[src/rtl/arm_pipeline_pkg.sv]
// Shared definitions for the instruction-fetch front end.
//   INSTR_W       instruction width
//   NOP_INSTR     value presented on out_instr when no entry is valid
//   PC_STEP       sequential PC increment
//   fetch_entry_t one queued fetch: {pc, instr}
package arm_pipeline_pkg;

  localparam int INSTR_W = 32;
  localparam logic [INSTR_W-1:0] NOP_INSTR = 32'h0;
  localparam logic [31:0] PC_STEP = 32'd4;

  typedef struct packed {
    logic [31:0]        pc;
    logic [INSTR_W-1:0] instr;
  } fetch_entry_t;

endpackage

[src/rtl/fetch_fifo.sv]
// fetch_fifo: DEPTH-entry queue of fetch_entry_t with a synchronous flush.
// Ports:
//   clk, reset      rising-edge clock, asynchronous active-high reset
//   flush           empties the queue at the next edge; overrides push/pop
//   push, wr_data   enqueue wr_data (caller guarantees not full)
//   pop             dequeue head (caller guarantees not empty)
//   head            entry at rd_ptr, combinational view
//   count           number of valid entries, 0..DEPTH
module fetch_fifo
  import arm_pipeline_pkg::*;
#(
  parameter int DEPTH = 4,
  parameter int CNT_W = $clog2(DEPTH) + 1
) (
  input  logic               clk,
  input  logic               reset,
  input  logic               flush,
  input  logic               push,
  input  fetch_entry_t       wr_data,
  input  logic               pop,
  output fetch_entry_t       head,
  output logic [CNT_W-1:0]   count
);

  localparam int PTR_W = $clog2(DEPTH);

  fetch_entry_t     storage [DEPTH];
  logic [PTR_W-1:0] wr_ptr;
  logic [PTR_W-1:0] rd_ptr;

  // Entry contents need no reset: every read is qualified by count.
  always_ff @(posedge clk) begin
    if (push && !flush) begin
      storage[wr_ptr] <= wr_data;
    end
  end

  // DEPTH is a power of two, so pointer wrap is the natural overflow.
  always_ff @(posedge clk or posedge reset) begin
    if (reset) begin
      wr_ptr <= '0;
      rd_ptr <= '0;
      count  <= '0;
    end else if (flush) begin
      wr_ptr <= '0;
      rd_ptr <= '0;
      count  <= '0;
    end else begin
      if (push) wr_ptr <= wr_ptr + 1'b1;
      if (pop)  rd_ptr <= rd_ptr + 1'b1;
      if (push && !pop)      count <= count + 1'b1;
      else if (pop && !push) count <= count - 1'b1;
    end
  end

  assign head = storage[rd_ptr];

endmodule

[src/rtl/fetch_queue_unit.sv]
// fetch_queue_unit: instruction-fetch front end. Owns the PC, drives the
// instruction-memory address, buffers {pc, instr} pairs in a small queue and
// hands them to decode over a valid/ready handshake. A redirect flushes the
// queue and reloads the PC.
// Ports:
//   clk, reset                rising-edge clock, asynchronous active-high reset
//   fetch_enable              fetch / PC advance permitted this cycle
//   imem_addr, imem_instr     instruction memory (combinational read)
//   redirect_valid/_pc        taken branch: flush and load target
//   out_valid/_ready          head handshake toward decode
//   out_instr/_pc/_pc_plus_4  head entry, zero when !out_valid
//   perf_fetches/_flushes/_full_cyc  saturating event counters
// Optional feature: define FETCH_QUEUE_PERF_EN to build the performance
// counters; otherwise the perf_* ports are tied to zero.
module fetch_queue_unit
  import arm_pipeline_pkg::*;
#(
  parameter int          DEPTH    = 4,
  parameter int          ADDR_W   = 8,
  parameter logic [31:0] RESET_PC = 32'h0
) (
  input  logic               clk,
  input  logic               reset,
  input  logic               fetch_enable,
  output logic [ADDR_W-1:0]  imem_addr,
  input  logic [INSTR_W-1:0] imem_instr,
  input  logic               redirect_valid,
  input  logic [31:0]        redirect_pc,
  output logic               out_valid,
  input  logic               out_ready,
  output logic [INSTR_W-1:0] out_instr,
  output logic [31:0]        out_pc,
  output logic [31:0]        out_pc_plus_4,
  output logic [31:0]        perf_fetches,
  output logic [15:0]        perf_flushes,
  output logic [31:0]        perf_full_cyc
);

  localparam int CNT_W = $clog2(DEPTH) + 1;

  logic [31:0]      pc;
  logic [CNT_W-1:0] count;
  logic             full;
  logic             push;
  logic             pop;
  fetch_entry_t     head;
  fetch_entry_t     wr_data;

  // A full queue never pushes, even if the head pops this cycle; the freed
  // slot is used on the following cycle. Redirect suppresses both sides.
  assign full      = (count == CNT_W'(DEPTH));
  assign out_valid = (count != '0);
  assign push      = fetch_enable && !full && !redirect_valid;
  assign pop       = out_valid && out_ready && !redirect_valid;

  assign wr_data.pc    = pc;
  assign wr_data.instr = imem_instr;

  fetch_fifo #(
    .DEPTH (DEPTH),
    .CNT_W (CNT_W)
  ) u_fifo (
    .clk     (clk),
    .reset   (reset),
    .flush   (redirect_valid),
    .push    (push),
    .wr_data (wr_data),
    .pop     (pop),
    .head    (head),
    .count   (count)
  );

  always_ff @(posedge clk or posedge reset) begin
    if (reset) begin
      pc <= RESET_PC;
    end else if (redirect_valid) begin
      pc <= redirect_pc;
    end else if (push) begin
      pc <= pc + PC_STEP;
    end
  end

  assign imem_addr = pc[ADDR_W-1:0];

  assign out_instr     = out_valid ? head.instr : NOP_INSTR;
  assign out_pc        = out_valid ? head.pc : 32'h0;
  assign out_pc_plus_4 = out_valid ? (head.pc + PC_STEP) : 32'h0;

`ifdef FETCH_QUEUE_PERF_EN
  logic [31:0] fetches_cnt;
  logic [15:0] flushes_cnt;
  logic [31:0] full_cnt;

  // All counters saturate at all-ones rather than wrapping.
  always_ff @(posedge clk or posedge reset) begin
    if (reset) begin
      fetches_cnt <= '0;
      flushes_cnt <= '0;
      full_cnt    <= '0;
    end else begin
      if (push && (fetches_cnt != '1))           fetches_cnt <= fetches_cnt + 1'b1;
      if (redirect_valid && (flushes_cnt != '1)) flushes_cnt <= flushes_cnt + 1'b1;
      if (fetch_enable && full && (full_cnt != '1)) full_cnt <= full_cnt + 1'b1;
    end
  end

  assign perf_fetches  = fetches_cnt;
  assign perf_flushes  = flushes_cnt;
  assign perf_full_cyc = full_cnt;
`else
  assign perf_fetches  = 32'h0;
  assign perf_flushes  = 16'h0;
  assign perf_full_cyc = 32'h0;
`endif

endmodule

[config.mk]
export PLATFORM = asap7
export DESIGN_NAME = fetch_queue_unit
export DESIGN_NICKNAME = d
export VERILOG_FILES = /design/src/rtl/arm_pipeline_pkg.sv /design/src/rtl/fetch_fifo.sv /design/src/rtl/fetch_queue_unit.sv
export SDC_FILE = /design/constraint.sdc
export NUM_CORES = 1
export LEC_CHECK = 0
export ABC_AREA = 0
export BUFFER_PORTS_ARGS = -buffer_cell BUFx3_ASAP7_75t_R
export CAP_MARGIN = 15
export CORE_MARGIN = 1
export CORE_UTILIZATION = 30
export CORNER = WC
export DETAILED_ROUTE_END_ITERATION = 8
export HOLD_SLACK_MARGIN = 2.0
export PLACE_DENSITY = 0.55
export SYNTH_ARGS = -nofsm -noshare
export SYNTH_HDL_FRONTEND = slang
export SYNTH_HIERARCHICAL = 1
export SYNTH_MINIMUM_KEEP_SIZE = 0
export SYNTH_SLANG_ARGS = --single-unit
[constraint.sdc]
# times in ps, capacitances in fF
create_clock -name clk -period 1845 [get_ports clk]
set_input_delay 92.25 -clock clk [delete_from_list [all_inputs] [get_ports clk]]
set_output_delay 92.25 -clock clk [all_outputs]
set_load 2 [all_outputs]
[asap7_excerpts/config.mk]
# Excerpt of asap7/config.mk
# A value set with ?= is a default, which the design's own settings replace.
export DONT_USE_CELLS          = *x1p*_ASAP7* *xp*_ASAP7*
export DONT_USE_CELLS          += SDF* ICG*
export IO_PLACER_H             ?= M4
export IO_PLACER_V             ?= M5
export MIN_ROUTING_LAYER       ?= M2
export MIN_CLK_ROUTING_LAYER   ?= M4
export MAX_ROUTING_LAYER       ?= M7
[asap7_excerpts/tech.lef]
# Excerpt of asap7/lef/asap7_tech_1x_201209.lef
LAYER M1
  TYPE ROUTING ;
  DIRECTION VERTICAL ;
  PITCH 0.036 ;
  WIDTH 0.018 ;
END M1
LAYER M2
  TYPE ROUTING ;
  DIRECTION HORIZONTAL ;
  WIDTH 0.018 ;
  PITCH 0.045 0.036 ;
END M2
LAYER M3
  TYPE ROUTING ;
  DIRECTION VERTICAL ;
  PITCH 0.036 ;
  WIDTH 0.018 ;
END M3
LAYER M4
  TYPE ROUTING ;
  DIRECTION HORIZONTAL ;
  PITCH 0.048 ;
  WIDTH 0.024 ;
END M4
LAYER M5
  TYPE ROUTING ;
  DIRECTION VERTICAL ;
  PITCH 0.048 ;
  WIDTH 0.024 ;
END M5
LAYER M6
  TYPE ROUTING ;
  DIRECTION HORIZONTAL ;
  PITCH 0.064 ;
  WIDTH 0.032 ;
END M6
LAYER M7
  TYPE ROUTING ;
  DIRECTION VERTICAL ;
  PITCH 0.064 ;
  WIDTH 0.032 ;
  TYPE ROUTING ;
  DIRECTION VERTICAL ;
END M7
# Excerpt of asap7/lef/asap7sc7p5t_28_R_1x_220121a.lef
SITE asap7sc7p5t
  CLASS CORE ;
  SIZE 0.054 BY 0.270 ;
END asap7sc7p5t
[asap7_excerpts/setRC.tcl]
# Excerpt of asap7/setRC.tcl
# kohm/um and fF/um, for estimates until the routed wires are extracted.
set_layer_rc -layer M2 -resistance 4.62311E-02 -capacitance 1.84542E-01
set_layer_rc -layer M3 -resistance 3.63251E-02 -capacitance 1.53955E-01
set_layer_rc -layer M4 -resistance 2.03083E-02 -capacitance 1.89434E-01
set_layer_rc -layer M5 -resistance 1.93005E-02 -capacitance 1.71593E-01
set_layer_rc -layer M6 -resistance 1.18619E-02 -capacitance 1.76146E-01
set_layer_rc -layer M7 -resistance 1.25311E-02 -capacitance 1.47030E-01
set_wire_rc -signal -resistance 3.23151E-02 -capacitance 1.73323E-01
set_wire_rc -clock -resistance 5.13971E-02 -capacitance 1.44549E-01
[asap7_excerpts/cells.lib]
/* Parts of the Liberty data used for synthesis and timing (excerpt, values as in the source). It
   holds, for a selection of cell families, the type with the most total area after synthesis of the
   first run. Some cells of the worst setup path after layout of the first run are included. Delay
   tables are given for some arcs of that path, cut to the rows and columns near its slews and
   loads. Of an arc's conditions, only those that set its delay on the path are kept. All files have
   the units and conditions of the first. Everything else is left out. */
/* asap7/lib/NLDM/asap7sc7p5t_AO_RVT_SS_nldm_211120.lib.gz */
library (asap7sc7p5t_AO_RVT_SS_nldm_211120) {
  delay_model : table_lookup;
  capacitive_load_unit (1,ff);
  leakage_power_unit : "1pW";
  time_unit : "1ps";
  voltage_unit : "1V";
  input_threshold_pct_fall : 50;
  input_threshold_pct_rise : 50;
  nom_temperature : 100;
  nom_voltage : 0.63;
  output_threshold_pct_fall : 50;
  output_threshold_pct_rise : 50;
  slew_lower_threshold_pct_fall : 10;
  slew_lower_threshold_pct_rise : 10;
  slew_upper_threshold_pct_fall : 90;
  slew_upper_threshold_pct_rise : 90;
  operating_conditions (PVT_0P63V_100C) {
    process : 1;
    temperature : 100;
    voltage : 0.63;
  }
  cell (AO21x2_ASAP7_75t_R) {
    area : 0.10206;
    leakage_power () {
      value : 2239.41;
    }
    pin (Y) {
      direction : output;
      function : "(A1 * A2) + (B)";
    }
    pin (A1) {
      direction : input;
      capacitance : 0.514953;
    }
    pin (A2) {
      direction : input;
      capacitance : 0.529686;
    }
    pin (B) {
      direction : input;
      capacitance : 0.530288;
    }
  }
}
/* asap7/lib/NLDM/asap7sc7p5t_INVBUF_RVT_SS_nldm_220122.lib.gz */
library (asap7sc7p5t_INVBUF_RVT_SS_nldm_211120) {
  lu_table_template (delay_template_7x7_x1) {
    variable_1 : input_net_transition;
    variable_2 : total_output_net_capacitance;
  }
  cell (BUFx5_ASAP7_75t_R) {
    area : 0.11664;
    pin (Y) {
      direction : output;
      function : "A";
      timing () {
        related_pin : "A";
        timing_sense : positive_unate;
        timing_type : combinational;
        cell_rise (delay_template_7x7_x1) {
          index_1 ("80, 160, 320");
          index_2 ("23.04, 46.08, 92.16, 184.32");
          values ( \
            "82.1981, 112.096, 171.504, 290.348", \
            "99.8449, 129.812, 189.369, 308.003", \
            "124.484, 154.519, 213.86, 332.492" \
          );
        }
      }
    }
    pin (A) {
      direction : input;
      capacitance : 0.587514;
    }
  }
}
/* asap7/lib/NLDM/asap7sc7p5t_SEQ_RVT_SS_nldm_220123.lib */
library (asap7sc7p5t_SEQ_RVT_SS_nldm_220123) {
  lu_table_template (delay_template_7x7) {
    variable_1 : input_net_transition;
    variable_2 : total_output_net_capacitance;
  }
  cell (DFFASRHQNx1_ASAP7_75t_R) {
    area : 0.37908;
    pin (QN) {
      direction : output;
      function : "IQN";
      timing () {
        related_pin : "CLK";
        timing_sense : non_unate;
        timing_type : rising_edge;
        cell_rise (delay_template_7x7) {
          index_1 ("20, 40");
          index_2 ("5.76, 11.52, 23.04");
          values ( \
            "124.919, 163.711, 237.961", \
            "131.846, 170.7, 245.036" \
          );
        }
      }
    }
    pin (CLK) {
      direction : input;
      capacitance : 0.433982;
    }
    pin (D) {
      direction : input;
      capacitance : 0.527811;
    }
    pin (RESETN) {
      direction : input;
      capacitance : 0.704025;
    }
    pin (SETN) {
      direction : input;
      capacitance : 1.02641;
    }
    ff (IQN,IQNN) {
      clear : "!SETN";
      clocked_on : "CLK";
      next_state : "!D";
      preset : "!RESETN";
    }
  }
  cell (DFFHQNx1_ASAP7_75t_R) {
    area : 0.2916;
    leakage_power () {
      value : 3148.24;
    }
    pin (QN) {
      direction : output;
      function : "IQN";
    }
    pin (CLK) {
      direction : input;
      capacitance : 0.446638;
    }
    pin (D) {
      direction : input;
      capacitance : 0.524726;
    }
    ff (IQN,IQNN) {
      clocked_on : "CLK";
      next_state : "!D";
    }
  }
}
/* asap7/lib/NLDM/asap7sc7p5t_SIMPLE_RVT_SS_nldm_211120.lib.gz */
library (asap7sc7p5t_SIMPLE_RVT_SS_nldm_211120) {
  lu_table_template (delay_template_7x7_x1) {
    variable_1 : input_net_transition;
    variable_2 : total_output_net_capacitance;
  }
  cell (AND2x2_ASAP7_75t_R) {
    area : 0.08748;
    leakage_power () {
      value : 2258.46;
    }
    pin (Y) {
      direction : output;
      function : "(A * B)";
    }
    pin (A) {
      direction : input;
      capacitance : 0.447496;
    }
    pin (B) {
      direction : input;
      capacitance : 0.490388;
    }
  }
  cell (AND4x1_ASAP7_75t_R) {
    area : 0.10206;
    pin (Y) {
      direction : output;
      function : "(A * B * C * D)";
      timing () {
        related_pin : "D";
        timing_sense : positive_unate;
        timing_type : combinational;
        cell_rise (delay_template_7x7_x1) {
          index_1 ("40, 80, 160");
          index_2 ("1.44, 2.88, 5.76");
          values ( \
            "56.275, 67.2258, 86.797", \
            "61.8948, 73.0476, 92.7274", \
            "70.4757, 81.997, 101.987" \
          );
        }
      }
    }
    pin (A) {
      direction : input;
      capacitance : 0.553061;
    }
    pin (B) {
      direction : input;
      capacitance : 0.510941;
    }
    pin (C) {
      direction : input;
      capacitance : 0.507309;
    }
    pin (D) {
      direction : input;
      capacitance : 0.526481;
    }
  }
  cell (NOR2x1_ASAP7_75t_R) {
    area : 0.08748;
    leakage_power () {
      value : 1352.53;
    }
    pin (Y) {
      direction : output;
      function : "(!A * !B)";
    }
    pin (A) {
      direction : input;
      capacitance : 0.940205;
    }
    pin (B) {
      direction : input;
      capacitance : 0.955654;
    }
  }
  cell (XOR2x2_ASAP7_75t_R) {
    area : 0.16038;
    pin (Y) {
      direction : output;
      function : "(A * !B) + (!A * B)";
      timing () {
        related_pin : "B";
        timing_sense : negative_unate;
        timing_type : combinational;
        when : "A";
        cell_fall (delay_template_7x7_x1) {
          index_1 ("10, 20, 40");
          index_2 ("1.44, 2.88, 5.76");
          values ( \
            "40.7506, 45.2724, 53.0292", \
            "43.2562, 47.7853, 55.5513", \
            "47.7712, 52.3028, 60.0589" \
          );
        }
      }
    }
    pin (A) {
      direction : input;
      capacitance : 0.847255;
    }
    pin (B) {
      direction : input;
      capacitance : 0.901156;
    }
  }
}
## Word-level counts from Yosys, hierarchy flattened

Memory sizes are Yosys's and may differ from the RTL's.
Index checks and enable logic that the tools add are counted.
Widths: inputs -> output; s select.

- Register bits after elaboration: 39
- Bits in latches: 0
- RAM bits: 256
- ROM bits: 0
- Input bits: 69
- Output and inout bits: 185
- Logic and storage cells: 41
- Memories: 1

Memory list:

| memory | words | width | read ports | clocked after memory_dff | write ports | RTL line | source |
|---|---|---|---|---|---|---|---|
| u_fifo.storage | 4 | 64 | 1 | 0 | 1 | fetch_fifo.sv:27 | `fetch_entry_t storage [DEPTH];` |

- $add $sub $neg: 6
- Multiply operators: 0
- Divide/modulo/power cells: 0
- $lt $le $gt $ge: 0
- Equality and inequality tests: 1
- Shift-type cells: 0
- Mux-type cells: 14
- Bitwise gates (word level): 0
- Reduce and logical (&&, ||, !) cells: 15

Operator list:

| kind | count |
|---|---|
| $mux 32 | 5 |
| $add 32x3->32 const B | 2 |
| $mux 3 | 3 |
| $mux 2 | 4 |
| $logic_and 1x1->1 | 7 |
| $reduce_bool 3->1 | 2 |
| $add 2x1->2 const B | 2 |
| $logic_not 1->1 | 4 |
| $reduce_bool 2->1 | 2 |
| $add 3x1->3 const B | 1 |
| $eq 3x3->1 const B | 1 |
| $sub 3x1->3 const B | 1 |
| $mux 1 | 2 |

## Logic depth before layout (Yosys ltp)

Gate-level depths: netlist of the first run.

- Depth in word-level cells: 9
- Depth in mapped cells: 12
- Gate-level depth less buffers: 8

## Modules after synthesis

The synthesis of the first run kept the hierarchy.

Modules (own cells, without submodules):

| module | times used | cells each | area each (um2) | seq. area each (um2) |
|---|---|---|---|---|
| fetch_fifo | 1 | 1298 | 176.608 | 77.303 |
| fetch_queue_unit | 1 | 486 | 53.275 | 12.131 |

## Worst setup path after synthesis of the first run

No wires, ideal clock.

- Path type: register to output
- Start: reg u_fifo.rd_ptr[0]
- End: out out_pc_plus_4[26]
- Arrival time: 605.8 ps
- Data required time: 1752.8 ps
- Path slack: 1147.0 ps
- Cell stages (with the launch flop): 13
- Buffers on the path: 4
- Cells stage by stage: DFFASRHQNx1 BUFx3 BUFx6f BUFx2 OR2x2 OAI21x1 AO21x1 AND5x1 AND3x1 BUFx2 AND5x1 XOR2x2 AND2x2

RTL lines:

| element | RTL line | source |
|---|---|---|
| start: declaration | fetch_fifo.sv:29 | `logic [PTR_W-1:0] rd_ptr;` |
| start signal: assignment | fetch_fifo.sv:50 | `if (pop) rd_ptr <= rd_ptr + 1'b1;` |
| end: declaration | fetch_queue_unit.sv:33 | `output logic [31:0] out_pc_plus_4,` |

## Use of the excerpt's cells after synthesis of the first run

Instances and area:

| library cell | count | area of all instances (um2) |
|---|---|---|
| DFFHQNx1 | 256 | 74.650 |
| NOR2x1 | 261 | 22.832 |
| AO21x2 | 198 | 20.208 |
| DFFASRHQNx1 | 39 | 14.784 |
| AND2x2 | 122 | 10.673 |
| XOR2x2 | 20 | 3.208 |
| AND4x1 | 12 | 1.225 |
| BUFx5 | 4 | 0.467 |
| types not in the excerpt (28) | 872 | 81.838 |
| total | 1784 | 229.883 |

## Slew, load and delay along the final worst setup path of the first run

Loads are pin plus wire capacitance. Wire resistance can move a delay away from a plain table lookup.

- Path type: register to output
- Launch clock arrival: 124.8 ps

Arc by arc:

| library cell | pins | transitions | input wire delay (ps) | input slew (ps) | fanout | load capacitance (fF) | arc delay (ps) |
|---|---|---|---|---|---|---|---|
| DFFASRHQNx1 | CLK->QN | rise->rise | 0.0 | 25.4 | 17 | 12.31 | 169.9 |
| BUFx5 | A->Y | rise->rise | 1.5 | 197.4 | 87 | 70.08 | 140.5 |
| INVx5 | A->Y | rise->fall | 36.8 | 259.5 | 48 | 62.08 | 143.2 |
| BUFx2 | A->Y | fall->fall | 14.8 | 203.1 | 17 | 19.89 | 117.2 |
| OAI21x1 | A2->Y | fall->rise | 3.5 | 118.9 | 1 | 0.61 | 31.0 |
| AO21x1 | A2->Y | rise->rise | 0.0 | 39.4 | 4 | 3.49 | 53.2 |
| AND3x1 | C->Y | rise->rise | 0.4 | 59.6 | 3 | 3.40 | 63.6 |
| AND4x1 | D->Y | rise->rise | 1.1 | 59.3 | 6 | 4.76 | 82.4 |
| AND5x1 | E->Y | rise->rise | 1.0 | 81.7 | 1 | 1.01 | 72.6 |
| XOR2x2 | B->Y | rise->fall | 0.1 | 30.7 | 1 | 0.96 | 44.1 |
| AND2x2 | B->Y | fall->fall | 0.1 | 16.3 | 1 | 0.79 | 30.3 |
| BUFx3 | A->Y | fall->fall | 0.1 | 18.6 | 1 | 2.26 | 31.4 |

- Arrival time: 1163.7 ps
- Data required time: 1752.8 ps
- Path slack: 589.0 ps

==> results.py, run 1 <==
metrics = {
    "status": {
        "status": "completed",
    },
    "floorplan": {
        "std_cell_rows": 102,
        "fp.coreArea_sq_um": 761,
        "initial_core_util_pct": 30.2,
        "die_area_sq_um": 881,
        "pin_count": 254,
        "die_w_um": 29.7,
        "die_h_um": 29.7,
    },
    "final_layout": {
        "n_fill_cell": 3537,
        "layout-drive-gt1-share_pct": 39.7,
        "final_nets": 2011,
        "areaGrowthSynthToFinish_pct": 7.88,
        "multi_input_area_sq_um": 113,
        "seqCellArea_sq_um": 89.4,
        "finish.utilization_pct": 32.6,
        "instances_no_fill": 2210,
        "diodes": 0,
    },
    "routing": {
        "drt-total-wl_mm": 5.19,
        "postRouteAntennaNets": 0,
        "avgRoutedWirePerCell_um": 2.35,
        "drtIter0Drc": 337,
        "drt-pass1-iter-count": 4,
        "via_per_inst": 6.79,
        "num_vias": 15000,
        "drcViolationCount": 0,
    },
    "placement": {
        "post-place-ws_ps": 743,
        "place_congestion": 0.553,
        "dp_hpwl_mm": 3.54,
        "numPortBuffers": 173,
        "dpl.cell_count": 2136,
    },
    "hold_path": {
        "hp-class": "primary input to flip-flop",
    },
    "setup_path": {
        "worst-endpoint-required_ps": 1753,
        "path_class": "flip-flop to primary output",
        "crit_fanout": 87,
        "worstPathArrival_ps": 1164,
        "endpoint_kind": "primary output",
        "startpoint_type": "flip-flop",
    },
    "timing": {
        "layout_min_cycle_time_ps": 1256,
        "rsz0062_at_grt": "no",
        "fmax_mhz": 796,
        "setup_ws_ps": 589,
        "tightest_slew_ps": 278,
        "slew_headroom_pct": 13.0,
        "tns_ps": 0,
        "slew_viol_final": 0,
        "finalSetupViolCount": 0,
        "finClkSkew_ps": 11.5,
        "final_hold_viol_count": 0,
        "post-route-period-util_pct": 68.1,
    },
    "global_route": {
        "grt_max_degree": 88,
        "grt_pass1_wl_mm": 7.81,
        "gr-total-overflow": 0,
        "grt_pass1_vias": 13700,
        "track_usage_pct": 6.85,
    },
    "power": {
        "power.leakage_uw": 2.98,
        "powerDensity_nw_per_um2": 2110,
        "total_power_uw": 524,
        "ir_drop_mv": 0.629,
    },
    "logic_synthesis": {
        "yosysSeqAreaShare_pct": 38.9,
        "synth_top_area_share_pct": 32.5,
        "yosysTopAreaCell": "DFFHQNx1",
        "synth-seq-cells": 295,
        "ys_async_sr_fraction_pct": 13.2,
        "ys.flop_type": "DFFHQNx1",
        "synth.avg_cell_area_sq_um": 0.129,
        "synth_cell_types": 36,
        "netlist_top_cells_area": "DFFHQNx1 32%, NOR2x1 9.9%, AO21x2 8.8%, DFFASRHQNx1 6.4%, AO21x1 6.1%",
        "yosysWarnings": 33,
        "netlist_instances": 1784,
        "syn_area_sq_um": 230,
    },
    "clocking": {
        "clock_sinks": 295,
        "cts_setup_buffers": 0,
        "htree_levels": 1,
        "cts.path.max_buffers": 3,
        "clk_pin_slew_ps": 25,
        "cts_tree": "done",
        "postCtsHoldBufs": 29,
        "clockRootBuffer": "BUFx8",
        "cts_resized": 0,
        "insertion_delay_ps": 125,
        "cts_buffers": 19,
    },
    "run": {
        "cap_viol_max_count": 0,
    },
}
area by class of cell:
class                   instances  area share [%]
multi-input cells            1161            45.8
flip-flops and latches        295            36.1
repair buffers                231            7.93
well taps                     256            3.01
clock buffers                  24            2.66
tie cells                     119            2.10
inverters                     115            2.09
clock inverters                 9           0.394
flip-flops by register name (all words and copies together) (netlist names):
name and count:
u_fifo/count 3, pc 32, u_fifo/rd_ptr 2, u_fifo/storage 256
u_fifo/wr_ptr 2
placed cells by master, fill, tap and decap left out, drive strengths merged:
| master | instances |
|---|---|
| OR2 | 66 |
| INV | 123 |
| DFFASRHQN | 39 |
| XOR2 | 20 |
| CKINVDC | 1 |
| NOR2 | 261 |
| AOI211 | 1 |
| AND3 | 26 |
| OA21 | 5 |
| OR4 | 14 |
| OR5 | 9 |
| AND5 | 7 |
| NAND2 | 74 |
| OAI21 | 71 |
| BUF | 255 |
| OR3 | 14 |
| AOI21 | 1 |
| DFFHQN | 256 |
| TIELO | 80 |
| AO31 | 1 |
| AND4 | 16 |
| OA211 | 65 |
| TIEHI | 39 |
| AND2 | 122 |
| AO21 | 358 |
| XNOR2 | 30 |
critical path, cell delays in order (launching register included):
cell and delay (ps):
DFFASRHQNx1 170, BUFx5 140, INVx5 143, BUFx2 117, OAI21x1 31, AO21x1 53, AND3x1 64, AND4x1 82
AND5x1 73, XOR2x2 44, AND2x2 30, BUFx3 31
stage by stage:
stage / instance area (sq um) / hold WS (ps)
6_report: 248 / 16.5
5_1_grt: 248 / 8.36
2_1_floorplan: 235 / 84.8
4_1_cts: 247 / 2.03
3_3_place_gp: 237 / 102
3_5_place_dp: 237 / 102
worst paths after layout:
check | depth (start not counted) | slack, ps | end | from
setup / recovery | 11 | 589 | out_pc_plus_4[26] | u_fifo/rd_ptr[0]
hold / removal | 3 | 16 | pc[0] | redirect_pc[0]
setup reg to reg | 9 | 828 | u_fifo/storage[2][8] | u_fifo/count[0]
hold reg to reg | 2 | 102 | u_fifo/storage[0][37] | u_fifo/storage[0][37]
max in group asynchronous | 3 | 1727 | pc[28] | reset
min in group asynchronous | 3 | 22 | u_fifo/rd_ptr[0] | reset
Yosys cell counts, types with 2 or more instances:
cell         count
NOR2x1         261
DFFHQNx1       256
AO21x2         198
AO21x1         160
BUFx2          138
AND2x2         122
INVx1          113
NAND2x1         74
OAI21x1         71
OR2x2           66
OA211x2         65
DFFASRHQNx1     39
AND3x1          26
BUFx12f         25
BUFx3           24
XNOR2x2         24
XOR2x2          20
OR3x1           14
OR4x1           14
AND4x1          12
BUFx6f          12
OR5x1            8
AND5x1           7
BUFx4f           7
XNOR2x1          6
OA21x2           5
AND4x2           4
BUFx5            4
TIEHIx1          2
kinds of logic (layout without fill, tap and decap cells):
logic type	after synthesis	in the layout	share of synthesized area, %
simple gates	609	609	23.6
compound gates	502	502	22.2
buf+inv	325	379	11.7
flops	295	295	38.9
xor+xnor	50	50	3.53
other cells	3	119	0.0571
where the power goes:
| group | internal [uW] | switching [uW] | total (uW) |
|---|---|---|---|
| Clock | 60.7 | 54.9 | 116 |
| Combinational | 98.9 | 73.9 | 175 |
| Sequential | 205 | 27.0 | 233 |
routing by layer:
metal	wire length [um]	track usage (%)	vias to the layer above
M7	0	0	-
M6	0	0	0
M5	144	1.26	2
M4	312	1.51	164
M3	2430	13.5	718
M2	2310	17.1	8192
M1	-	-	5937
Note: power is estimated with default switching activity, not from simulation.
==> run 2, diff against run 1 <==
ABC_AREA = 1   (was 0)
PLACE_DENSITY = 0.57   (was 0.55)
clock period = 1080 ps   (was 1845 ps; I/O delays follow)
==> run 2 against run 1 <==
Register-to-register slack got worse by 540 ps; count of clock-buffer cells in the layout up 2; largest power group unchanged; global-route usage increased by 0.42 points; clock power up 83%.
==> results.py, run 2 <==
metrics = {
    "status": {
        "status": "completed",
    },
    "logic_synthesis": {
        "yosysTopAreaCell": "DFFHQNx1",
        "synth_simple_gate_area_share_pct": 25.6,
        "synth_compound_area_share_pct": 26.0,
        "ys_async_sr_fraction_pct": 13.2,
        "yosysMostFrequentCell": "AO21x1",
        "ys.flop_type": "DFFHQNx1",
        "yosys.area_share.xor_xnor_pct": 0.760,
        "synth_top_area_share_pct": 32.2,
        "syn_area_sq_um": 232,
        "yosysSeqAreaShare_pct": 38.5,
        "synth.avg_cell_area_sq_um": 0.123,
        "synth_comb_area_leader": "compound AO/OA/AOI/OAI gates",
        "synth-seq-cells": 295,
        "netlist_instances": 1892,
        "netlist_top_cells_count": "468 x AO21x1, 290 x NOR2x1, 256 x DFFHQNx1",
        "synth-adder-area-share_pct": 0,
        "synth_cell_types": 31,
        "netlist_top_cells_area": "DFFHQNx1 32%, AO21x1 18%, NOR2x1 11%, NAND2x1 8.2%, DFFASRHQNx1 6.4%",
        "yosysWarnings": 33,
    },
    "timing": {
        "slew_viol_final": 0,
        "fmax_mhz": 1100,
        "rsz0062_at_grt": "no",
        "tns_ps": 0,
        "final_hold_viol_count": 0,
        "slew_headroom_pct": 15.2,
        "post-route-period-util_pct": 84.1,
        "finClkSkew_ps": 12.2,
        "finalSetupViolCount": 0,
        "tightest_slew_ps": 271,
        "setup_ws_ps": 172,
        "layout_min_cycle_time_ps": 908,
    },
    "final_layout": {
        "multi_input_area_sq_um": 122,
        "areaGrowthSynthToFinish_pct": 13.9,
        "layout-drive-gt1-share_pct": 25.3,
        "final_cell_mix": "468 x AO21x1, 290 x NOR2x1, 256 x DFFHQNx1",
        "largest_reg_flops": 256,
        "final_nets": 2233,
        "n_fill_cell": 3555,
        "instances_no_fill": 2433,
        "design_area_sq_um": 264,
        "layout_commonest_cell": "AO21x1",
        "diodes": 0,
        "seqCellArea_sq_um": 89.4,
        "top_regs": "u_fifo/storage: 256 flops, pc: 32 flops, u_fifo/count: 3 flops",
        "top_register": "u_fifo/storage",
    },
    "hold_path": {
        "hold-path-endpoint": "pc[13]",
        "hold_path_depth": 5,
        "hp-start": "redirect_pc[13]",
        "hp-class": "primary input to flip-flop",
    },
    "clocking": {
        "cts_setup_buffers": 0,
        "clk_pin_slew_ps": 27,
        "htree_levels": 1,
        "cts.path.max_buffers": 3,
        "insertion_delay_ps": 130,
        "clockRootBuffer": "BUFx8",
        "clock_sinks": 295,
        "cts_buffers": 19,
        "cts_tree": "done",
    },
    "power": {
        "comb_power_share_pct": 39.3,
        "powerDensity_nw_per_um2": 3980,
        "ir_drop_mv": 1.23,
        "clkPwrFrac_pct": 20.1,
        "pwr-share-seq_pct": 40.6,
        "switching_share_pct": 32.9,
        "power.leakage_uw": 2.97,
        "internal-power_uw": 704,
        "netSwitchingPower_uw": 346,
    },
    "floorplan": {
        "fp.coreArea_sq_um": 764,
        "std_cell_rows": 102,
        "pin_count": 254,
        "initial_core_util_pct": 30.4,
        "die_h_um": 29.8,
        "die_area_sq_um": 889,
        "die_w_um": 29.8,
    },
    "global_route": {
        "grt_max_degree": 88,
        "grt_pass1_vias": 15600,
        "grt_pass1_wl_mm": 8.47,
        "track_usage_pct": 7.28,
        "gr-total-overflow": 0,
    },
    "routing": {
        "via_per_inst": 6.86,
        "drt-pass1-iter-count": 4,
        "drt-total-wl_mm": 5.52,
        "drcViolationCount": 0,
        "postRouteAntennaNets": 0,
        "num_vias": 16700,
        "drtIter0Drc": 244,
        "avgRoutedWirePerCell_um": 2.27,
    },
    "setup_path": {
        "rrSetupSlack_ps": 284,
        "crit_path_start": "u_fifo/rd_ptr[0]",
        "path_class": "flip-flop to primary output",
        "worst-endpoint-required_ps": 1026,
        "cp_top_family": "buffers and inverters",
        "worstPathArrival_ps": 854,
        "cp_cell_sequence": "BUFx5 > BUFx3 > AO21x1 > AO21x1 > NAND2x1 > NAND2x1 > NOR2x1 > AND2x2 > NAND3x1 > AND2x2 > NOR2x1 > BUFx3",
        "endpoint_kind": "primary output",
        "reg2regPathDepth": 10,
        "path_buf_inv": 3,
        "cpPeakStageDelay_ps": 127,
        "startpoint_type": "flip-flop",
        "slowest_stage": "BUFx3",
        "rr_startpoint": "u_fifo/count[0]",
        "crit_fanout": 87,
        "rr_endpoint": "u_fifo/storage[3][24]",
    },
    "placement": {
        "dp_hpwl_mm": 3.77,
        "post-place-ws_ps": 296,
        "dpl.cell_count": 2250,
        "postPlaceCellArea_sq_um": 245,
        "place_congestion": 0.567,
        "numPortBuffers": 173,
    },
    "run": {
        "cap_viol_max_count": 0,
    },
}
## run 2: cell types whose count changed after synthesis, sizes merged, moves of 28 or more
cell	delta
AND2	-55
AO21	+110
AOI22	+28
NAND2	+151
NOR2	+36
OA21	+67
OA211	-65
OR2	-65
XNOR2	-29
## run 2: what timing repair did
item	4_1_cts	5_1_grt
endpoints found under the hold margin	197	0
resized for setup	0	0
hold buffers	149	0
## run 2: layout make-up
| class | count | area share, % |
|---|---|---|
| Multi-Input combinational cell | 1299 | 46.0 |
| Sequential cell | 295 | 33.8 |
| Timing Repair Buffer | 341 | 10.5 |
| Tap cell | 256 | 2.82 |
| Clock buffer | 26 | 2.72 |
| Tie cell | 119 | 1.97 |
| Inverter | 89 | 1.55 |
| Clock inverter | 8 | 0.596 |
## run 2: layer usage
layer	up-vias	wire length [um]	track usage, %	part of all wire (%)
M4	198	390	1.53	7.1
M2	9077	2370	18.2	43
M6	0	0	0	0
M3	871	2550	14.2	46
M1	6550	-	-	-
M7	-	0	0	0
M5	0	206	1.64	3.7
## run 2: cell families after synthesis
| family | Yosys count |
|---|---|
| other | 3 |
| buffers and inverters | 295 |
| DFF | 295 |
| AOI/OAI and AO/OA | 636 |
| and+or+nand+nor | 652 |
| xor gates and xnor gates | 11 |
## run 2: worst max-delay path by stage
stage | to | slack [ps] | depth (start not counted)
after floorplan | out_pc_plus_4[20] | 468 | 13
after global placement | out_pc_plus_4[29] | 300 | 13
after detailed placement | out_pc_plus_4[27] | 296 | 12
after CTS | out_pc_plus_4[27] | 153 | 12
after global routing | out_pc_plus_4[27] | 122 | 12
final | out_pc_plus_4[27] | 172 | 12
## run 2: power groups by stage
stage | sequential (uW) | combinational, uW | clock [uW]
global placement | 434 | 405 | 0
floorplan | 429 | 324 | 0
global route | 432 | 436 | 223
finish | 427 | 413 | 212
CTS | 427 | 417 | 215
detailed placement | 435 | 407 | 0
## run 2: metrics by stage
step / utilization (%) / hold slack [ps] / power [uW]
after floorplan: - / 48.5 / 753
after global placement: 32.0 / 84.1 / 839
after detailed placement: 32.0 / 84.6 / 842
after CTS: 34.6 / 2.66 / 1060
after global routing: 34.6 / 3.27 / 1090
final: 34.6 / 4.30 / 1050
## run 2: worst reg2reg max path, delay by kind of cell, from the launching register on
kind	cells	stage delay [ps]
flip-flops	1	119
AO/OA/AOI/OAI	2	90
buffers and inverters	3	224
AND/OR/NAND/NOR	5	348
==> run 3, diff against run 2 <==
ABC_AREA = 0   (was 1)
clock period = 740 ps   (was 1080 ps; I/O delays follow)
==> run 3 against run 2 <==
The run now ends with negative setup slack unresolved; final area rose by 2.0%; sequential power rose by 36%; critical path depth did not move; cell count fell by 0.25%; worst setup slack got worse by 200 ps; clock skew rose by 0.98 ps; wire length fell by 2.6%; flip-flop and latch count did not move; register-to-register slack got worse by 170 ps; via count fell by 4.3%; critical path type unchanged; critical endpoint is now out_pc_plus_4[29]; largest cell class unchanged; highest routed layer unchanged.
==> results.py, run 3 (synthesis gave the netlist of run 1 again) <==
metrics = {
    "placement": {
        "numPortBuffers": 173,
        "post-place-ws_ps": -14.9,
        "dpl.cell_count": 2150,
        "place_congestion": 0.548,
        "dp_hpwl_mm": 3.51,
    },
    "hold_path": {
        "hp-start": "redirect_pc[5]",
        "hold-path-endpoint": "pc[5]",
        "hp-class": "primary input to flip-flop",
        "hold_path_depth": 5,
    },
    "setup_path": {
        "endpoint_kind": "primary output",
        "reg2regPathDepth": 9,
        "rr_startpoint": "u_fifo/count[0]",
        "startpoint_type": "flip-flop",
        "crit_path_start": "u_fifo/rd_ptr[0]",
        "worst-endpoint-required_ps": 703,
        "path_class": "flip-flop to primary output",
        "crit_fanout": 6,
        "rrSetupSlack_ps": 111,
        "rr_endpoint": "u_fifo/storage[1][15]",
        "worstPathArrival_ps": 728,
    },
    "timing": {
        "post-route-period-util_pct": 103,
        "final_hold_viol_count": 0,
        "finalSetupViolCount": 10,
        "slew_viol_final": 0,
        "layout_min_cycle_time_ps": 765,
        "finClkSkew_ps": 13.2,
        "slew_headroom_pct": 14.6,
        "setup_ws_ps": -24.7,
        "fmax_mhz": 1310,
        "rsz0062_at_grt": "yes",
        "tightest_slew_ps": 273,
    },
    "routing": {
        "drt-total-wl_mm": 5.38,
        "avgRoutedWirePerCell_um": 2.22,
        "wl_m4_um": 347,
        "drt-pass1-iter-count": 3,
        "via_per_inst": 6.58,
        "route.m3.wl_mm": 2.56,
        "postRouteAntennaNets": 0,
        "m2Wirelength_mm": 2.31,
        "drcViolationCount": 0,
        "drtIter0Drc": 313,
        "num_vias": 16000,
    },
    "final_layout": {
        "areaGrowthSynthToFinish_pct": 17.3,
        "instances_no_fill": 2427,
        "layout-drive-gt1-share_pct": 47.3,
        "final_cell_mix": "261 x NOR2x1, 256 x DFFHQNx1, 240 x BUFx2",
        "top_register": "u_fifo/storage",
        "diodes": 0,
        "top_regs": "u_fifo/storage: 256 flops, pc: 32 flops, u_fifo/count: 3 flops",
        "largest_reg_flops": 256,
        "layout_commonest_cell": "NOR2x1",
        "final_nets": 2227,
    },
    "floorplan": {
        "initial_core_util_pct": 30.2,
        "die_area_sq_um": 881,
        "pin_count": 254,
        "std_cell_rows": 102,
        "die_w_um": 29.7,
        "fp.coreArea_sq_um": 761,
        "die_h_um": 29.7,
    },
    "clocking": {
        "cts_tree": "done",
        "htree_levels": 1,
        "cts.path.max_buffers": 3,
        "clk_pin_slew_ps": 24,
        "clockRootBuffer": "BUFx8",
        "cts_buffers": 19,
        "clock_sinks": 295,
        "insertion_delay_ps": 130,
    },
    "power": {
        "power.leakage_uw": 3.40,
        "powerDensity_nw_per_um2": 5110,
        "ir_drop_mv": 1.87,
    },
    "global_route": {
        "grt_pass1_vias": 15000,
        "grt_pass1_wl_mm": 8.17,
        "track_usage_pct": 7.11,
        "gr-total-overflow": 0,
        "grt_max_degree": 96,
    },
    "run": {
        "cap_viol_max_count": 0,
    },
    "status": {
        "status": "finished with violations",
        "violations": "negative setup slack",
    },
}
==> run 3: final cells by class <==
class | instances | area [sq um]
Timing Repair Buffer | 446 | 37.9
Sequential cell | 295 | 89.4
Clock inverter | 7 | 0.991
Inverter | 115 | 5.48
Fill cell | 3612 | 492
Tie cell | 119 | 5.21
Timing Repair inverter | 1 | 0.0583
Tap cell | 256 | 7.46
Multi-Input combinational cell | 1161 | 115
Clock buffer | 27 | 7.63
==> run 3: worst max-delay path by stage <==
stage	to
finish	out_pc_plus_4[29]
global route	out_pc_plus_4[29]
CTS	out_pc_plus_4[29]
detailed placement	out_pc_plus_4[30]
global placement	out_pc_plus_4[28]
floorplan	out_pc_plus_4[26]
==> run 3: stage by stage <==
stage	setup TNS [ps]	hold slack (ps)	cell area [sq um]	power (uW)	utilization [%]
after global routing	-447	2.87	270	1420	35.4
after floorplan	0	29.6	235	940	-
after CTS	-132	2.15	268	1380	35.2
after global placement	-16.9	70.0	239	1020	31.4
after detailed placement	-43.4	70.0	239	1030	31.4
final	-148	9.18	270	1380	35.4
==> run 3: repair_timing <==
| item | 4_1_cts | 5_1_grt |
|---|---|---|
| gates cloned | 8 | 0 |
| resized for setup | 80 | 14 |
| pin swaps | 14 | 8 |
| setup endpoints to repair | 23 | 26 |
| setup buffers | 17 | 8 |
| hold buffers | 208 | 2 |
| endpoints found under the hold margin | 201 | 5 |
==> run 3: critical path, cell delays in order, from the launching register on <==
cell and delay [ps]:
DFFASRHQNx1 101, BUFx6f 46, BUFx12f 33, NAND2x2 15
OA211x2 40, AO21x1 35, BUFx3 34, AND4x1 56
AND4x2 78, AND5x2 58, XOR2x2 43, AND2x4 29
BUFx6f 28
==> run 3: routing by layer <==
metal,share of wire (%),GRT usage (%),vias up
M7,0,0,-
M6,0,0,0
M5,3.0,1.45,0
M4,6.4,1.82,164
M3,48,14.2,740
M2,43,17.1,8698
M1,-,-,6375
==> run 3: power by group <==
part | switching, uW | leakage (uW) | internal, uW | total (uW)
clock | 141 | 0.179 | 177 | 318
combinational | 198 | 2.31 | 279 | 479
sequential | 66.7 | 0.909 | 512 | 579
